$ cat src/rtl/npc_exec_datapath.sv
// Execute-stage datapath for the single-cycle RV32 NPC core: a 32x32 register file, an integer ALU and a one-hot funct3 decoder.
// Build option: define REGFILE_BYPASS_EN to forward same-cycle write data onto matching read ports.

module npc_regfile #(
    parameter int DATA_W = 32,
    parameter int ADDR_W = 5
) (
    input  logic              clk,
    input  logic              reset,
    input  logic              wen,
    input  logic [ADDR_W-1:0] waddr,
    input  logic [DATA_W-1:0] wdata,
    input  logic [ADDR_W-1:0] raddr1,
    output logic [DATA_W-1:0] rdata1,
    input  logic [ADDR_W-1:0] raddr2,
    output logic [DATA_W-1:0] rdata2
);
    localparam int NREG = 1 << ADDR_W;

    logic [DATA_W-1:0] regs [0:NREG-1];
    logic              wr_fire;

    // x0 is hardwired: its writes are dropped here and its reads are forced to 0 below.
    assign wr_fire = wen && (waddr != '0);

    always_ff @(posedge clk or negedge reset) begin
        if (!reset) begin
            for (int i = 0; i < NREG; i++) begin
                regs[i] <= '0;
            end
        end else if (wr_fire) begin
            regs[waddr] <= wdata;
        end
    end

`ifdef REGFILE_BYPASS_EN
    logic fwd1;
    logic fwd2;

    // Forwarding is gated by reset so the ports read 0 while the file is being cleared.
    assign fwd1 = reset && wr_fire && (raddr1 == waddr);
    assign fwd2 = reset && wr_fire && (raddr2 == waddr);

    always_comb begin
        rdata1 = '0;
        if (fwd1) begin
            rdata1 = wdata;
        end else if (raddr1 != '0) begin
            rdata1 = regs[raddr1];
        end
    end

    always_comb begin
        rdata2 = '0;
        if (fwd2) begin
            rdata2 = wdata;
        end else if (raddr2 != '0) begin
            rdata2 = regs[raddr2];
        end
    end
`else
    always_comb begin
        rdata1 = '0;
        if (raddr1 != '0) begin
            rdata1 = regs[raddr1];
        end
    end

    always_comb begin
        rdata2 = '0;
        if (raddr2 != '0) begin
            rdata2 = regs[raddr2];
        end
    end
`endif
endmodule

module npc_alu #(
    parameter int DATA_W = 32
) (
    input  logic [DATA_W-1:0] alu_src1,
    input  logic [DATA_W-1:0] alu_src2,
    input  logic [3:0]        alu_op,
    output logic [DATA_W-1:0] alu_result
);
    localparam int SH_W = $clog2(DATA_W);

    localparam logic [3:0] OP_ADD   = 4'd0;
    localparam logic [3:0] OP_SUB   = 4'd1;
    localparam logic [3:0] OP_SLL   = 4'd2;
    localparam logic [3:0] OP_SLT   = 4'd3;
    localparam logic [3:0] OP_SLTU  = 4'd4;
    localparam logic [3:0] OP_XOR   = 4'd5;
    localparam logic [3:0] OP_SRL   = 4'd6;
    localparam logic [3:0] OP_SRA   = 4'd7;
    localparam logic [3:0] OP_OR    = 4'd8;
    localparam logic [3:0] OP_AND   = 4'd9;
    localparam logic [3:0] OP_PASSB = 4'd10;

    logic [SH_W-1:0] sh;
    logic            lt_signed;
    logic            lt_unsigned;

    assign sh          = alu_src2[SH_W-1:0];
    assign lt_signed   = $signed(alu_src1) < $signed(alu_src2);
    assign lt_unsigned = alu_src1 < alu_src2;

    // Unassigned opcodes 11..15 fall through to the zero default.
    always_comb begin
        alu_result = '0;
        case (alu_op)
            OP_ADD:   alu_result = alu_src1 + alu_src2;
            OP_SUB:   alu_result = alu_src1 - alu_src2;
            OP_SLL:   alu_result = alu_src1 << sh;
            OP_SLT:   alu_result = {{(DATA_W-1){1'b0}}, lt_signed};
            OP_SLTU:  alu_result = {{(DATA_W-1){1'b0}}, lt_unsigned};
            OP_XOR:   alu_result = alu_src1 ^ alu_src2;
            OP_SRL:   alu_result = alu_src1 >> sh;
            OP_SRA:   alu_result = $unsigned($signed(alu_src1) >>> sh);
            OP_OR:    alu_result = alu_src1 | alu_src2;
            OP_AND:   alu_result = alu_src1 & alu_src2;
            OP_PASSB: alu_result = alu_src2;
            default:  alu_result = '0;
        endcase
    end
endmodule

module npc_funct3_dec (
    input  logic [2:0] funct3,
    output logic [7:0] funct3_d
);
    always_comb begin
        funct3_d = '0;
        funct3_d[funct3] = 1'b1;
    end
endmodule

module npc_exec_datapath #(
    parameter int DATA_W = 32,
    parameter int ADDR_W = 5
) (
    input  logic              clk,
    input  logic              reset,
    input  logic              wen,
    input  logic [ADDR_W-1:0] waddr,
    input  logic [DATA_W-1:0] wdata,
    input  logic [ADDR_W-1:0] raddr1,
    output logic [DATA_W-1:0] rdata1,
    input  logic [ADDR_W-1:0] raddr2,
    output logic [DATA_W-1:0] rdata2,
    input  logic [DATA_W-1:0] alu_src1,
    input  logic [DATA_W-1:0] alu_src2,
    input  logic [3:0]        alu_op,
    output logic [DATA_W-1:0] alu_result,
    input  logic [2:0]        funct3,
    output logic [7:0]        funct3_d
);
    npc_regfile #(
        .DATA_W (DATA_W),
        .ADDR_W (ADDR_W)
    ) u_regfile (
        .clk    (clk),
        .reset  (reset),
        .wen    (wen),
        .waddr  (waddr),
        .wdata  (wdata),
        .raddr1 (raddr1),
        .rdata1 (rdata1),
        .raddr2 (raddr2),
        .rdata2 (rdata2)
    );

    npc_alu #(
        .DATA_W (DATA_W)
    ) u_alu (
        .alu_src1   (alu_src1),
        .alu_src2   (alu_src2),
        .alu_op     (alu_op),
        .alu_result (alu_result)
    );

    npc_funct3_dec u_dec (
        .funct3   (funct3),
        .funct3_d (funct3_d)
    );
endmodule

$ cat config.mk
export PLATFORM = asap7
export DESIGN_NAME = npc_exec_datapath
export DESIGN_NICKNAME = d
export VERILOG_FILES = /design/src/rtl/npc_exec_datapath.sv
export SDC_FILE = /design/constraint.sdc
export NUM_CORES = 2
export LEC_CHECK = 0
export ABC_AREA = 1
export CAP_MARGIN = 0
export CELL_PAD_IN_SITES_DETAIL_PLACEMENT = 2
export CELL_PAD_IN_SITES_GLOBAL_PLACEMENT = 2
export CORE_MARGIN = 1
export CORE_UTILIZATION = 43
export CORNER = BC
export DETAILED_ROUTE_END_ITERATION = 16
export DONT_BUFFER_PORTS = 1
export HOLD_SLACK_MARGIN = 8.0
export PLACE_DENSITY = 0.94
export SYNTH_ARGS = -nofsm -noshare
export SYNTH_HDL_FRONTEND = slang
export SYNTH_SLANG_ARGS = --single-unit
$ cat constraint.sdc
# times in ps, capacitances in fF
create_clock -name clk -period 455 [get_ports clk]
set_clock_uncertainty 10 [all_clocks]
set_input_delay 91 -clock clk [delete_from_list [all_inputs] [get_ports clk]]
set_output_delay 91 -clock clk [all_outputs]
set_load 2 [all_outputs]
== After elaboration in Yosys (flattened, before gate mapping) ==
Index checks and enable logic that the tools add are counted.
Word-level totals
  flip-flop bits (word level): 1024
  latch bits: 0
  bits in writable memories: 0
  bits in read-only memories: 0
  input port bits: 121
  logic and storage cells: 82
  memories kept: 0
Cells by class
  $add $sub $neg: 2
  multiply operators: 0
  divide/modulo/power cells: 0
  $lt $le $gt $ge: 8
  eq/ne operators: 10
  shifts and indexed selects: 3
  muxes and demuxes: 14
  bitwise logic cells: 6
  reduce and logical (&&, ||, !) cells: 7
Operators with widths (count)
  1024-bit bitwise mux: 1
  32-bit case mux with 11 select lines: 1
  32-bit binary-select mux with 5-bit select: 2
  32-bit 2-to-1 mux: 7
  32-bit demux with 5-bit select: 1
  32-bit less-than comparator: 2
  32-bit adder: 1
  32-bit bitwise AND: 1
  32-bit bitwise OR: 1
  32-bit by 5-bit << shifter with 32-bit output: 1
  32-bit by 5-bit right shift with 32-bit output: 1
  32-bit by 5-bit >>> shifter with 32-bit output: 1
  32-bit subtractor: 1
  32-bit XOR: 1
  6-bit >= comparator, second input constant: 3
  5-bit NOT with 6-bit output: 3
  4-bit by 3-bit equality test with 1-bit output, second input constant: 4
  5-bit nonzero test: 3
  4-bit equality test, second input constant: 3
  4-bit by 2-bit equality test with 1-bit output, second input constant: 2
  6-bit by 1-bit less-than comparator with 1-bit output, second input constant: 1
  4-bit by 1-bit equality test with 1-bit output, second input constant: 1
  4-bit logical NOT: 1
  3-bit by 4-bit less-than comparator with 1-bit output, second input constant: 1
  other kinds (4): 6

== Longest topological paths before layout ==
  depth in word-level cells: 6
  depth in mapped cells: 15
  gate-level depth less buffers: 13

== By module ==
Synthesis repeated with hierarchy kept, for this count alone.
Unflattened totals
  cell total of the unflattened synthesis: 10144
  area total of the unflattened synthesis: 1216.322 um^2
Modules (own cells, without submodules)
  npc_regfile: instances 1, cells an instance 8147, area an instance 1017.640 um^2, sequential area each 376.047 um^2
  npc_alu: instances 1, cells an instance 1980, area an instance 196.743 um^2, sequential area each 0.000 um^2
  npc_funct3_dec: instances 1, cells an instance 17, area an instance 1.939 um^2, sequential area each 0.000 um^2

== Least setup slack after synthesis ==
No wires, ideal clock.
  path kind: in2out
  from: input alu_src1[0]
  to: output alu_result[20]
  data arrival time: 308.6 ps
  setup slack: 45.4 ps
  stages: 12
  path buffers: 1
  path through: BUFx2 > NAND2x1 > INVx1 > FAx1 > NOR3x2 > NOR2x1 > OAI21x1 > AOI21x1 > OAI21x1 > OR2x2 > NAND2x1 > NAND2x1
On the way
  word-level cells in the longest chain between the ends: 2
  elaborated cells between the ends (all ways): 6
  those cells by class: add/sub: 2; shift: 3; mux: 1
Ends and longest elaborated chain
  start, declared: RTL line 151  | input logic [DATA_W-1:0] alu_src1,
  32-bit subtractor, or another cell as far along: RTL line 113  | OP_SUB: alu_result = alu_src1 - alu_src2;
  32-bit case mux with 11 select lines (*): RTL line 111  | case (alu_op)
  end, declared: RTL line 154  | output logic [DATA_W-1:0] alu_result,
Every way passes the cells marked *; elsewhere a longest branch is shown, timed or not.

== Final worst setup path ==
  from: input raddr1[2]
  to: output rdata1[0]
On the way
  word-level cells in the longest chain between the ends: 5
  elaborated cells between the ends (all ways): 6
  those cells by class: mux: 4; bitwise: 1; reduce/logical: 1
Ends and longest elaborated chain
  start, declared: RTL line 147  | input logic [ADDR_W-1:0] raddr1,
  5-bit NOT with 6-bit output (implied by the code): RTL line 65  | rdata1 = regs[raddr1];
  32-bit binary-select mux with 5-bit select: RTL line 65
  32-bit 2-to-1 mux (implied by the code) (2 in series): RTL line 65
  32-bit 2-to-1 mux (*): RTL line 64  | if (raddr1 != '0) begin
  end, declared: RTL line 148  | output logic [DATA_W-1:0] rdata1,
Every way passes the cells marked *; elsewhere a longest branch is shown, timed or not. The select of a mux whose other input is x is not followed.

==> results.ini <==
[layout]
syn_to_final_growth_pct = 7.835
postLayoutCellArea_sq_um = 1169
drive_gt1_share_pct = 18.54
final_net_count = 9578
top_register = u_regfile.regs
diodes = 0
reg_top3 = u_regfile.regs (992)
layout_common_cells = 1,589 x AO21x1, 1,095 x NOR2x1, 1,029 x INVx1
largest_reg_flops = 992
finish.utilization_pct = 46.66
layout_commonest_cell = AO21x1
nFillCells = 15400

[route]
vias = 99890
drc = 0
wire_per_inst_um = 4.822
via_per_inst = 9.939
drt_iter0_drc = 3208
drtAntennaViolNets = 0
drtPass1Iterations = 8
drt-total-wl_um = 48460

[sta]
worst_slack_ps = -135.9
drv_slew = 268
finalSetupTns_ps = -10466
finalHoldViolCount = 0
period_minus_slack_ps = 590.9
holdWs_ps = 14.20
timing.fmax_mhz = 1692
period_share_pct = 129.9
slew_headroom_pct = -114.3
setup_viol = 174
worstMarginPinSlew_ps = 685.8

[floorplanning]
io_pins = 225
start_util_pct = 43.27
die_w_um = 52.21
row_count = 185
fp.dieH_um = 52.21
core_sq_um = 2506
die_area_sq_um = 2726

[global_routing]
grt_start_max_net_pins = 284
grtUsageTotal_pct = 20.37
grt_pass1_vias = 89040
grt_pass1_wl_um = 65830
grt_overflow = 0

[setup_path]
max_stage_delay_ps = 34
cp-end-kind = primary output
path_class = input pin to primary output
cp.required_ps = 354
path_cells = INVx11, BUFx10, AO221x1, OA21x2, OAI21x1, AO21x1, NAND2x2
crit_arrival_ps = 490
crit_fanout = 126
cpMaxStageDelayCell = AO221x1
rrSetupSlack_ps = 335
start_kind = input pin

[clocking]
cts_tree = done
cts-root-buf = BUFx16f
cts_buffer_depth = 3
cts_inserted_buffers = 52
htree_levels = 2
cts.sinks = 992
clk_latency_ps = 89
clkTransAtPathRegs_ps = 35

[synth]
synth-simple-area-share_pct = 17.06
ys_ff_latch = 992
synth.distinct_cells = 45
synth_comb_area_leader = compound AO/OA/AOI/OAI gates
yosysSeqAreaShare_pct = 34.68
ys_async_sr_fraction_pct = 100.0
yosysTopAreaCellShare_pct = 34.68
yosysTopAreaCell = DFFASRHQNx1
yosys.area_share.adder_pct = 0.04975
synth_compound_area_share_pct = 37.59
ys_top_cells_by_area = DFFASRHQNx1 35%, AO21x1 13%, NOR2x1 8.9%
synth_cells = 8778
netlist_area_sq_um = 1084
synth_xor_area_share_pct = 0.8727
syn_avg_cell_area_sq_um = 0.1235
synth-main-ff-cell = DFFASRHQNx1
ys_warn_count = 1

[pwr]
ir_drop_mv = 5.418
p_leak_nw = 565.7
p_per_area_nw_per_um2 = 9248
totalPowerFinal_mw = 10.81

[placement]
globalplace.congestion = 0.6309
dp_hpwl_um = 27740
dpl-instance-area_sq_um = 1127
port_buffers = 0

[status]
violations = slew limit, setup timing
status = finished, violations left

[hold_path]
hold_class = input pin to register

[flow_run]
maxCapViolCount = 0

## repair_timing
action	CTS	global route
hold buffers	41	1
gates resized for setup	66	32
cloned	5	7
endpoints found under the setup margin	32	49
pin swaps	18	11
setup buffers	15	3
endpoints found under the hold margin	312	5
## power by group
part / internal, mW / total [mW] / switching (mW)
Sequential: 3.56 / 4.06 / 0.503
Combinational: 1.56 / 3.65 / 2.09
Clock: 1.80 / 3.11 / 1.31
## cells by family (layout without fill, tap and decap cells)
group	count (synthesis)	in the layout
AOI/OAI and AO/OA	3832	3832
xor gates and xnor gates	59	59
adders and majority gates	3	3
buffers and inverters	1842	1567
DFF	992	992
other	1	992
and+or+nand+nor	2049	2049
## synthesized netlist by cell type, drive strengths merged (18+ instances only)
master	count
AO21	1590
NOR2	1113
INV	1061
DFFASRHQN	992
OA21	892
BUF	781
NAND2	723
AO221	377
OAI21	371
AOI21	343
OA211	108
AOI221	68
AND2	67
AND3	51
XOR2	35
NAND3	34
AOI211	30
XNOR2	24
AOI22	21
OAI22	18
## worst paths after layout
path,start,end,depth (start not counted)
max in group asynchronous,reset,u_regfile.regs[696],7
setup / recovery,raddr1[2],rdata1[0],7
hold reg to reg,u_regfile.regs[469],u_regfile.regs[469],2
hold / removal,wdata[22],u_regfile.regs[822],2
min in group asynchronous,reset,u_regfile.regs[553],2
setup reg to reg,u_regfile.regs[310],u_regfile.regs[310],2
## worst max-delay path: cells and delay by family
| kind | cells | cell delay (ps) |
|---|---|---|
| AO/OA/AOI/OAI | 4 | 83 |
| AND/OR/NAND/NOR | 1 | 15 |
| buffers and inverters | 2 | 64 |
## layer usage
| layer | vias to the layer above | wire [um] | global-route usage (%) |
|---|---|---|---|
| M3 | 12510 | 24060 | 43.20 |
| M1 | 29960 | - | - |
| M4 | 2101 | 9019 | 9.452 |
| M2 | 55230 | 12560 | 39.96 |
| M7 | - | 45 | 0.1636 |
| M5 | 89 | 2695 | 6.923 |
| M6 | 14 | 91 | 0.04975 |
## layout make-up
| cell class | count | area [sq um] | share of cell area, % |
|---|---|---|---|
| clock buffer | 80 | 27.13 | 2.321 |
| clock inverter | 13 | 1.648 | 0.1409 |
| inverter | 1061 | 47.95 | 4.101 |
| multi-input combinational | 5943 | 605.0 | 51.74 |
| sequential | 992 | 376.0 | 32.16 |
| tap | 557 | 16.24 | 1.389 |
| tie | 992 | 43.39 | 3.711 |
| timing repair buffer | 413 | 51.85 | 4.434 |
## through the flow
stage / instances / setup slack [ps]
finish: 10050 / -135.9
global route: 10050 / -122.9
CTS: 10040 / -7.664
detailed placement: 9882 / -11.27
global placement: 9882 / 7.059
floorplan: 9769 / 45.43
No activity file was read; power rests on OpenSTA's default activity.
